### config.mk
export PLATFORM = ihp-sg13g2
export DESIGN_NAME = btn_debounce_array
export DESIGN_NICKNAME = d
export VERILOG_FILES = /design/src/rtl/btn_debounce_array.sv
export SDC_FILE = /design/constraint.sdc
export NUM_CORES = 1
export LEC_CHECK = 0
export ABC_AREA = 1
export BUFFER_PORTS_ARGS = -buffer_cell sg13g2_buf_1
export CAP_MARGIN = 10
export CORE_ASPECT_RATIO = 0.7
export CORE_MARGIN = 20
export CORE_UTILIZATION = 61
export DETAILED_ROUTE_END_ITERATION = 16
export HOLD_SLACK_MARGIN = 0.1
export PLACE_DENSITY = 0.89
export SLEW_MARGIN = 0
export SYNTH_ARGS = -nofsm -noshare
export SYNTH_HDL_FRONTEND = slang
export SYNTH_SLANG_ARGS = --single-unit
### constraint.sdc
create_clock -name clk -period 2 [get_ports clk]
set_input_delay 0.2 -clock clk [delete_from_list [all_inputs] [get_ports clk]]
set_output_delay 0.2 -clock clk [all_outputs]
set_load 0.05 [all_outputs]
### src/rtl/btn_debounce_array.sv
// rtl/btn_debounce_array.sv - multi-channel button synchroniser, debouncer, edge/long-press/auto-repeat detector
// Optional feature macro: BTN_DEBOUNCE_REPEAT_EN (builds the repeat counters and btn_rpt; otherwise btn_rpt is 0).
module btn_debounce_array #(
   parameter int              N_CH          = 5,
   parameter int              STABLE_CYCLES = 250000,
   parameter int              LONG_CYCLES   = 100000000,
   parameter int              REPEAT_CYCLES = 20000000,
   parameter logic [N_CH-1:0] INV_MASK      = {N_CH{1'b0}}
) (
   input  logic            clk,
   input  logic            rst_n,
   input  logic [N_CH-1:0] btn_in,
   output logic [N_CH-1:0] btn_db,
   output logic [N_CH-1:0] btn_rise,
   output logic [N_CH-1:0] btn_fall,
   output logic [N_CH-1:0] btn_long,
   output logic [N_CH-1:0] btn_rpt
);

   localparam int SW = $clog2(STABLE_CYCLES);
   localparam int HW = $clog2(LONG_CYCLES);
   localparam logic [SW-1:0] STABLE_LAST = SW'(STABLE_CYCLES - 1);
   localparam logic [HW-1:0] HOLD_LAST   = HW'(LONG_CYCLES - 1);
`ifdef BTN_DEBOUNCE_REPEAT_EN
   localparam int RW = $clog2(REPEAT_CYCLES);
   localparam logic [RW-1:0] RPT_LAST = RW'(REPEAT_CYCLES - 1);
`endif

   typedef enum logic [1:0] {
      IDLE  = 2'd0,
      PRESS = 2'd1,
      LONG  = 2'd2
   } state_t;

   genvar i;
   generate
      for (i = 0; i < N_CH; i++) begin : g_ch
         logic          raw;
         logic          sync0;
         logic          sync1;
         logic [SW-1:0] db_cnt;
         logic          db_q;
         logic          rise_q;
         logic          fall_q;
         logic          db_flip;
         logic [HW-1:0] hold_cnt;
         state_t        state;
         state_t        state_nxt;
         logic          long_o;
         logic          rpt_o;

         // Active-low buttons are folded to active-high before synchronising.
         assign raw = btn_in[i] ^ INV_MASK[i];

         // The debounced level changes on this edge: sync1 has differed for the full window.
         assign db_flip = (sync1 != db_q) && (db_cnt == STABLE_LAST);

         // Two-flop synchroniser for the asynchronous pin.
         always_ff @(posedge clk or negedge rst_n) begin
            if (!rst_n) begin
               sync0 <= 1'b0;
               sync1 <= 1'b0;
            end else begin
               sync0 <= raw;
               sync1 <= sync0;
            end
         end

         // Stability counter; any sample matching the current level restarts the window.
         always_ff @(posedge clk or negedge rst_n) begin
            if (!rst_n) begin
               db_cnt <= '0;
               db_q   <= 1'b0;
               rise_q <= 1'b0;
               fall_q <= 1'b0;
            end else begin
               rise_q <= 1'b0;
               fall_q <= 1'b0;
               if (sync1 == db_q) begin
                  db_cnt <= '0;
               end else if (db_cnt == STABLE_LAST) begin
                  db_cnt <= '0;
                  db_q   <= sync1;
                  rise_q <= sync1;
                  fall_q <= ~sync1;
               end else begin
                  db_cnt <= db_cnt + SW'(1);
               end
            end
         end

         // Press-state register.
         always_ff @(posedge clk or negedge rst_n) begin
            if (!rst_n) begin
               state <= IDLE;
            end else begin
               state <= state_nxt;
            end
         end

         // Next state; a release on the long-press edge takes priority over entering LONG.
         always_comb begin
            state_nxt = state;
            case (state)
               IDLE: begin
                  if (db_flip) begin
                     state_nxt = PRESS;
                  end
               end
               PRESS: begin
                  if (db_flip) begin
                     state_nxt = IDLE;
                  end else if (hold_cnt == HOLD_LAST) begin
                     state_nxt = LONG;
                  end
               end
               LONG: begin
                  if (db_flip) begin
                     state_nxt = IDLE;
                  end
               end
               default: state_nxt = IDLE;
            endcase
         end

         // Hold time since the debounced rise; parks at its last value instead of wrapping.
         always_ff @(posedge clk or negedge rst_n) begin
            if (!rst_n) begin
               hold_cnt <= '0;
            end else if (state == IDLE) begin
               hold_cnt <= '0;
            end else if (hold_cnt != HOLD_LAST) begin
               hold_cnt <= hold_cnt + HW'(1);
            end
         end

`ifdef BTN_DEBOUNCE_REPEAT_EN
         logic [RW-1:0] rpt_cnt;

         // Repeat phase: zero on entry to LONG, wraps every REPEAT_CYCLES while held.
         always_ff @(posedge clk or negedge rst_n) begin
            if (!rst_n) begin
               rpt_cnt <= '0;
            end else if (state != LONG) begin
               rpt_cnt <= '0;
            end else if (rpt_cnt == RPT_LAST) begin
               rpt_cnt <= '0;
            end else begin
               rpt_cnt <= rpt_cnt + RW'(1);
            end
         end

         // Outputs decoded from state; a repeat pulse fires whenever the phase is zero.
         always_comb begin
            long_o = (state == LONG);
            rpt_o  = (state == LONG) && (rpt_cnt == '0);
         end

         assign btn_rpt[i] = rpt_o;
`else
         // Outputs decoded from state; no auto-repeat in this build.
         always_comb begin
            long_o = (state == LONG);
            rpt_o  = 1'b0;
         end
`endif

         assign btn_db[i]   = db_q;
         assign btn_rise[i] = rise_q;
         assign btn_fall[i] = fall_q;
         assign btn_long[i] = long_o;
      end
   endgenerate

`ifndef BTN_DEBOUNCE_REPEAT_EN
   // REPEAT_CYCLES has no effect in this build; the expression folds to all zeros.
   assign btn_rpt = {N_CH{1'b0}} & {N_CH{REPEAT_CYCLES > 1}};
`endif

endmodule

* Word level (Yosys, flattened, before mapping) *
Index checks and enable logic that the tools add are counted.

storage, ports and cells
  bits of input ports = 7
  flip-flop bits (word level) = 260
  word-level logic and storage cells = 200
  output and inout port bits = 25

operators by class
  mux-type cells = 65
  bitwise gates (word level) = 10
  reductions and logical operators = 25
  add/subtract/negate cells = 10
  equality and inequality tests = 50

operator list
  cell                                                                    number
  27-bit two-way mux                                                      10
  18-bit two-way mux                                                      10
  27-bit by 1-bit adder with 27-bit output (second input constant)        5
  27-bit equality test (second input constant)                            5
  27-bit inequality test (second input constant)                          5
  18-bit by 1-bit adder with 18-bit output (second input constant)        5
  18-bit equality test (second input constant)                            5
  2-bit two-way mux                                                       20
  2-bit one-hot mux with 3 select lines                                   5
  1-bit two-way mux                                                       20
  2-bit inequality test (second input constant)                           10
  3-bit inequality test (second input constant)                           5
  3-bit AND reduction                                                     5
  2-bit by 1-bit equality test with 1-bit output (second input constant)  5
  2-bit equality test (second input constant)                             5
  2-bit zero test                                                         5
  1-bit inverter                                                          10
  2-bit AND reduction                                                     5
  2-bit nonzero test                                                      5
  1-bit equality test                                                     5
  1-bit logical AND                                                       5
  1-bit inequality test                                                   5

* Longest topological paths before layout *
Gate-level depths: netlist of run 1.

  depth after elaboration = 4
  depth in mapped cells = 16
  depth with buffers taken out = 16

* Worst setup path after synthesis of run 1 *
OpenSTA, ideal clock, no wires.

  path type = register to register
  start point = reg g_ch[2].hold_cnt[0]
  end point = reg g_ch[2].hold_cnt[26]
  arrival = 1331 ps
  path slack = 551 ps
  path buffers = 1
  library setup time = 118 ps
  period minus slack after synthesis = 1449 ps
  required time = 1882 ps
  stages on the path, launching flop included = 17
  cell sequence = dfrbpq_1 nand2_1 nor3_2 nand3_1 nor2b_2 nand2_2 inv_2 nand2b_2 nor2b_2 inv_1 nor2b_2 buf_8 nand3_1 nor2b_2 nand2_1 nand2_1 nor2_1

between the ends
  word-level cells in the longest chain between the ends = 3
  elaborated cells between the ends (all ways) = 5
  classes of those cells = add/sub (1); eq/ne (1); mux (2); reduce/logical (1)

RTL lines
  item                                      line  source
  start, declared                           46    logic [HW-1:0] hold_cnt;
  start signal, assigned                    133   hold_cnt <= hold_cnt + HW'(1);
  27-bit by 1-bit adder with 27-bit output  133
  27-bit two-way mux                        132   end else if (hold_cnt != HOLD_LAST) begin
  27-bit two-way mux                        130   end else if (state == IDLE) begin

Parallel ways exist; a longest one is shown, timed or not. The select of a mux whose other input is x is not followed.
A chain may end at the register's enable or synchronous reset.

* Final worst setup path of run 1 *
  start point = reg g_ch[2].db_cnt[0]
  end point = reg g_ch[2].db_cnt[15]

between the ends
  word-level cells in the longest chain between the ends = 3
  elaborated cells between the ends (all ways) = 4
  classes of those cells = add/sub (1); eq/ne (1); mux (2)

RTL lines
  item                                                                                     line    source
  start, declared                                                                          41      logic [SW-1:0] db_cnt;
  start signal, assigned                                                                   87      db_cnt <= db_cnt + SW'(1);
  18-bit by 1-bit adder with 18-bit output / 18-bit equality test (equally long branches)  87, 81
  18-bit two-way mux *                                                                     81      end else if (db_cnt == STABLE_LAST) begin
  18-bit two-way mux *                                                                     79      if (sync1 == db_q) begin

Mark *: on every way between the ends. The rest lies on a longest branch, timed or not.

==> results of run 1 <==
-- metrics by stage --
| stage | worst slack, ns | cell area (sq um) | cells | utilization |
|---|---|---|---|---|
| floorplan | 0.551 | 22900 | 1506 | - |
| global placement | 0.345 | 23200 | 1550 | 0.632 |
| detailed placement | 0.223 | 23200 | 1550 | 0.632 |
| CTS | 0.205 | 25400 | 1605 | 0.690 |
| global route | 0.0199 | 25400 | 1607 | 0.691 |
| finish | 0.207 | 25400 | 1607 | 0.691 |
-- repair_timing --
action	CTS	global route
setup endpoints to repair	0	1
hold buffers	5	0
setup buffers	0	2
hold endpoints to repair	5	0
-- sequential cells by signal (all words and copies together), names as in the netlist --
| register | count |
|---|---|
| g_ch.sync0 | 5 |
| g_ch.rise_q | 5 |
| g_ch.fall_q | 5 |
| g_ch.hold_cnt | 135 |
| g_ch.state | 10 |
| g_ch.db_cnt | 90 |
| g_ch.sync1 | 5 |
| g_ch.db_q | 5 |
-- cell families (layout without fill, tap and decap cells) --
family                 Yosys count  in the layout  synth area share
AND/OR/NAND/NOR                828            828             0.318
buffers and inverters          293            394            0.0748
flip-flops                     260            260             0.556
AO/OA/AOI/OAI                  119            119            0.0499
other                            1              5          0.000317
XOR/XNOR                         1              1          0.000634
-- cells in the mapped netlist (10+ instances only) --
| library cell | count |
|---|---|
| dfrbpq_1 | 260 |
| nor2_1 | 258 |
| inv_1 | 242 |
| nor3_1 | 175 |
| nand2_1 | 138 |
| a21oi_1 | 58 |
| o21ai_1 | 48 |
| buf_1 | 46 |
| nand4_1 | 46 |
| nand3_1 | 41 |
| nor2b_1 | 36 |
| nor4_1 | 31 |
| nor3_2 | 22 |
| nand2_2 | 16 |
| nor2_2 | 15 |
| nor2b_2 | 13 |
| and2_1 | 11 |
| and3_1 | 10 |
-- final cells by class --
type | instances | area share
flip-flops and latches | 260 | 0.502
tie cells | 5 | 0.00143
multi-input cells | 948 | 0.332
clock inverters | 1 | 0.000429
repair buffers | 99 | 0.0308
clock buffers | 49 | 0.0799
inverters | 245 | 0.0531
-- layout by cell type, fill, tap and decap left out, drive strengths merged --
| cell | count |
|---|---|
| nand2b | 11 |
| buf | 143 |
| o21ai | 48 |
| inv | 246 |
| a21oi | 59 |
| nand3b | 3 |
| nand4 | 46 |
| dfrbpq | 260 |
| xnor2 | 1 |
| dlygate4sd3 | 5 |
| nor2 | 273 |
| a221oi | 8 |
| and3 | 10 |
| nor2b | 49 |
| nor3 | 197 |
| nand2 | 154 |
| a21o | 3 |
| nand3 | 41 |
| nor4 | 32 |
| a22oi | 1 |
| and4 | 1 |
| and2 | 11 |
| tielo | 5 |
-- worst min path at each step --
stage | start | endpoint | slack, ns
3_5_place_dp | g_ch[1].sync0$_DFF_PN0_ | g_ch[1].sync1$_DFF_PN0_ | 0.18
4_1_cts | g_ch[0].sync0$_DFF_PN0_ | g_ch[0].sync1$_DFF_PN0_ | 0.19
3_3_place_gp | g_ch[1].sync0$_DFF_PN0_ | g_ch[1].sync1$_DFF_PN0_ | 0.18
6_report | g_ch[1].sync0$_DFF_PN0_ | g_ch[1].sync1$_DFF_PN0_ | 0.19
2_1_floorplan | g_ch[0].sync0$_DFF_PN0_ | g_ch[0].sync1$_DFF_PN0_ | 0.18
5_1_grt | g_ch[0].sync0$_DFF_PN0_ | g_ch[0].sync1$_DFF_PN0_ | 0.19
-- power by group through the flow --
stage / clock, mW / combinational [mW] / sequential, mW
6_report: 4.77 / 0.148 / 7.08
3_5_place_dp: 0 / 0.143 / 7.13
5_1_grt: 4.98 / 0.165 / 7.07
2_1_floorplan: 0 / 0.0470 / 7.14
3_3_place_gp: 0 / 0.139 / 7.13
4_1_cts: 4.80 / 0.150 / 7.08
-- critical path: cells and delay by family, from the launching register on --
| kind | cells | cell delay [ns] |
|---|---|---|
| flops | 1 | 0.20 |
| buf+inv | 1 | 0.07 |
| simple gates | 9 | 1.38 |
-- metal layers --
layer | track usage | vias to the layer above
Metal1 | - | 5271
Metal2 | 0.214 | 4617
Metal3 | 0.133 | 233
Metal4 | 0.000544 | 4
Metal5 | 0 | -
==> summary.md, run 1 <==
| Metric | Value |
|---|---|
| IO Count | 32 |
| Fmax achieved | 558 MHz |
| Max H-tree Level | 3 |
| Period utilization | 0.896 |
| Post_cts resized | 0 |
| Count of final hold-check violations | 0 |
| Fraction of layout cells with a size suffix above 1 | 0.0815 |
| Crit path kind | flip-flop to flip-flop |
| Maximum Capacitance Violations | 0 |
| Max IR drop VDD | approximately 14 mV |
| CP endpoint | g_ch[2].db_cnt[15]$_DFF_PN0_ |
| All-Layer GR Usage | 0.0849 |
| Worst R2R Setup Slack | just over 0.2 ns |
| Worst slew pin tran | 0.340 ns |
| CTS buffer count | 42 |
| Max Root-Sink Buffers | 3 |
| Starting Density | 0.623 |
| Syn_area_per_cell | 15.2 sq um |
| Combinational share of power | 0.012 |
| Clk slew on worst S/H paths | roughly 0.030 ns |
| YS warnings | 1 |
| Vias per cell | about 6.3 |
| Final setup fails | 0 |
| DR vias | 10125 |
| Power density cells | roughly 470 nW/um^2 |
| Main flop type after synthesis | dfrbpq_1 |
| Row count | 42 |
| WL per Instance | approximately 22 um |
| Initial antenna violation count | 0 |
| CP max stage cell | nor3_2 |
| Hold Crit Class | flip-flop to flip-flop |
| First-pass GRT wire length | a little under 60 mm |
| Biggest fanout along the worst timing path | 6 |
| Detailed-route wire length | 35.4 mm |
| Remaining global-route overflow | 0 |
| Die Width | 272 um |
| Largest area contributor in the netlist | dfrbpq_1 |
| Clock latency on the worst-skew pair | between 0.3 and 0.4 ns |
| RePlAce Congestion | 0.487 |
| Number of library cell types mapped by synthesis | 33 |
| Drt pass-1 iters | 4 |
| Port bufs | 26 |
| Max Slew Vio Count | 0 |
| WP data required | 2.16 ns |
| Die Height | just over 200 um |
| Worst Clk Skew | 0.00989 ns |
| Power Total | around 12 mW |
| Sequential Area | 12700 sq um |
| Number of global-route vias before repair | 10082 |
| Pin count of the biggest net entering global routing | 9 |
| Area of the die | 54900 sq um |
| CP endpoint kind | flip-flop |
| WL Metal3 | 15.2 mm |
| Cell Area, Synth | 22900 sq um |
| Critical-path cell list | nand2_2, nor3_2, nand4_1, nor3_2, nand4_1, nor3_2, inv_4, nor2b_2, nor2_1, nor3_1 |
| Fin crit period | 1.79 ns |
| DRC | 0 |
| Placeable Area | 36700 sq um |
| CP Launch Type | flip-flop |
| Post-Syn Instances | 1502 |
| Clock power frac | 0.398 |
| Filler Cells Inserted | between 1500 and 2000 |
| 1st-iter DRT viols | a little over 500 |
| Pleak | 869 nW |
| Sw Ratio | 0.139 |
| CTS tree | built |
| # clock sinks | 260 |
| Crit-path most repeated cell | nor3_2 |
| Ranking of synthesized cells by area | dfrbpq_1 (56%), nor2_1 (8.2%), nor3_1 (6.9%) |
| Layout Nets | roughly 1600 |
| Status | finished, final reports clean |
| Worst path max stage delay | 0.25 ns |
| Setup TNS | 0 ns |
| Well Taps | 0 |
| Metal2 WL | approximately 19 mm |
| Synthesized flop and latch total | 260 |
| Top Metal Used | Metal5 |
| Slew headroom | 0.864 |
| Worst EP arrival | roughly 2 ns |
| Unrepaired setup endpoints after global routing | false |
| CTS root buffer | buf_8 |
| Register area share after synthesis | 0.556 |
| FF-to-FF path depth | 10 |
| NetSw | 1.66 mW |
| Hold Slack | 0.191 ns |
| RR Endpoint | g_ch[2].db_cnt[15]$_DFF_PN0_ |
| DPL Wire Length | 25.7 mm |
| Diode count | 0 |
| ANT nets after route | 0 |
| Synth top area share | 0.556 |
| WL Metal4 | 925 um |
| Internal power | 10.3 mW |
| Hold Path Depth | 0 |
| Multi-input logic area | 8430 sq um |
| Seq pwr share | 0.590 |
| Critical Path Start | g_ch[2].db_cnt[0]$_DFF_PN0_ |
| Area grow syn2layout | 10.8% |
| Pins over their fanout limit | 0 |
| R2r startpoint | g_ch[2].db_cnt[0]$_DFF_PN0_ |
No activity file was read; power rests on OpenSTA's default activity.
==> inputs of run 2 (changes only) <==
CORE_UTILIZATION = 60   (was 61)
PLACE_DENSITY = 0.88   (was 0.89)
==> run 2 against run 1 <==
  * Flip-flop and latch count did not move
  * Die area rose by 1.4%
  * First-iteration DRC count rose by 14%
  * Setup slack got worse by 0.022 ns
  * Critical path type unchanged
  * Sequential share of layout area fell by 0.082 points
  * Non-clock buffer count rose by 6
  * Routed wire length rose by 1.6%
  * Critical endpoint is now g_ch[2].hold_cnt[26]$_DFFE_PN0P_
  * Largest cell class unchanged
  * Clock-buffer cell count did not move
==> summary.md, run 2 (synthesis gave the netlist of run 1 again) <==
| Metric | Value |
|---|---|
| Status | finished, final reports clean |
| Fmax achieved | 551 MHz |
| Biggest register | g_ch.hold_cnt |
| Port bufs | 26 |
| All-Layer GR Usage | 0.0854 |
| ANT nets after route | 0 |
| Setup TNS | 0 ns |
| Remaining global-route overflow | 0 |
| CP Launch Type | flip-flop |
| Number of global-route vias before repair | 10133 |
| Layout Nets | 1614 |
| Max Slew Vio Count | 0 |
| Pin count of the biggest net entering global routing | 9 |
| WP data required | 2.18 ns |
| Count of final hold-check violations | 0 |
| Final setup fails | 0 |
| Max H-tree Level | 3 |
| Max reg flops | 135 |
| Final worst setup slack | 0.185 ns |
| Final Util | 0.686 |
| DPL Wire Length | 26.2 mm |
| 1st-iter DRT viols | 577 |
| Worst path max stage delay | 0.21 ns |
| Critical Path Start | g_ch[2].hold_cnt[0]$_DFFE_PN0P_ |
| Crit-path most repeated cell | nor2b_2 |
| FF-to-FF path depth | 16 |
| # clock sinks | 260 |
| Period utilization | 0.907 |
| CTS root buffer | buf_8 |
| Drt pass-1 iters | 4 |
| Pleak | 881 nW |
| DRC | 0 |
| IO Count | 32 |
| R2r startpoint | g_ch[2].hold_cnt[0]$_DFFE_PN0P_ |
| Fraction of layout cells with a size suffix above 1 | 0.0806 |
| Most common cell after layout, fill and taps aside | dfrbpq_1 |
| Commonest non-fill, non-tap cells in the layout | dfrbpq_1 (260), nor2_1 (258), inv_1 (242) |
| Initial antenna violation count | 0 |
| Max Root-Sink Buffers | 3 |
| Power density cells | 472 nW/um^2 |
| Sw Ratio | 0.139 |
| Placeable Area | about 37000 sq um |
| Fin crit period | 1.81 ns |
| Biggest fanout along the worst timing path | 6 |
| Hold Path Depth | 0 |
| Post_cts resized | 0 |
| Diode count | 0 |
| Worst EP arrival | 1.99 ns |
| Area grow syn2layout | 11.0% |
| CTS tree | built |
| Critical-path cell list | nand2_1, nor3_2, nand3_1, nor2b_2, nand2_2, inv_2, nand2b_2, nor2b_2, inv_1, nor2b_2, nand3_1, buf_4, nor2b_2, nand2_1, nand2_1, nor2_1 |
| CP max stage cell | dfrbpq_1 |
| NetSw | 1.66 mW |
| Starting Density | 0.618 |
| Maximum Capacitance Violations | 0 |
| Well Taps | 0 |
| Row count | 42 |
| WL per Instance | about 22 um |
| Top Registers | g_ch.hold_cnt: 135 flops, g_ch.db_cnt: 90 flops, g_ch.state: 10 flops |
| Vias per cell | between 6 and 7 |
| Die Height | 203 um |
| Max IR drop VDD | just over 7 mV |
| CTS buffer count | 42 |
| RePlAce Congestion | 0.488 |
| Unrepaired setup endpoints after global routing | false |
| First-pass GRT wire length | around 60 mm |
| DR vias | 10325 |
| Clk slew on worst S/H paths | 0.03 ns |
| Hold_sp | g_ch[0].sync0$_DFF_PN0_ |
| Crit path kind | flip-flop to flip-flop |
| Combinational share of power | 0.013 |
| Worst Clk Skew | 0.00692 ns |
| Area of the die | 55600 sq um |
| CP endpoint kind | flip-flop |
| Clock latency on the worst-skew pair | 0.29 ns |
| Pins over their fanout limit | 0 |
| Internal power | 10.3 mW |
| Slew headroom | 0.864 |
| Seq pwr share | 0.590 |
| Clock power frac | 0.397 |
| Worst slew pin tran | 0.341 ns |
| Detailed-route wire length | roughly 36 mm |
| Hold Crit Class | flip-flop to flip-flop |
| Place WS | ~0.26 ns |
| Die Width | 273 um |
run 2: path summary, 6_finish.rpt:
| path | end | slack (ns) |
|---|---|---|
| max | g_ch[2].hold_cnt[26]$_DFFE_PN0P_ | 0.19 |
| min reg2reg | g_ch[0].sync1$_DFF_PN0_ | 0.19 |
| min | g_ch[0].sync1$_DFF_PN0_ | 0.19 |
| max in group asynchronous | g_ch[0].db_cnt[10]$_DFF_PN0_ | 1.12 |
| max reg2reg | g_ch[2].hold_cnt[26]$_DFFE_PN0P_ | 0.19 |
| min in group asynchronous | g_ch[1].db_cnt[15]$_DFF_PN0_ | 0.46 |
run 2: worst max-delay path: cells and delay by family, from the launching register on:
kind | cells | cell delay (ns)
buf+inv | 3 | 0.26
flops | 1 | 0.21
simple gates | 13 | 1.23
run 2: cell type report:
cell class | count | area, sq um
fill | 1636 | 11600
clock buffer | 49 | 2030
timing repair buffer | 105 | 824
sequential | 260 | 12700
clock inverter | 1 | 10.9
tie | 5 | 36.3
inverter | 245 | 1350
multi-input combinational | 948 | 8430
run 2: what timing repair did:
item	4_1_cts	5_1_grt
setup buffers	0	4
hold endpoints to repair	5	0
endpoints found under the setup margin	0	2
hold buffers	5	0
run 2: layer usage:
metal   vias up  GRT usage  routed length, um
Metal2     4791      0.209              18800
Metal4        3          0               1150
Metal5        -          0                 20
Metal3      251      0.139              16000
Metal1     5280          -                  -
run 2: metrics by stage:
stage | total power, mW | cells | instance area (sq um) | hold WS (ns)
4_1_cts | 12.0 | 1609 | 25400 | 0.191
3_3_place_gp | 7.27 | 1554 | 23300 | 0.184
3_5_place_dp | 7.28 | 1554 | 23300 | 0.184
6_report | 12.0 | 1613 | 25400 | 0.190
5_1_grt | 12.2 | 1613 | 25400 | 0.194
2_1_floorplan | 7.18 | 1506 | 22900 | 0.184
run 2: power by group through the flow:
stage | sequential, mW | clock [mW] | combinational, mW
finish | 7.08 | 4.76 | 0.154
global route | 7.07 | 4.98 | 0.169
CTS | 7.08 | 4.80 | 0.155
detailed placement | 7.13 | 0 | 0.145
global placement | 7.13 | 0 | 0.141
floorplan | 7.14 | 0 | 0.0470
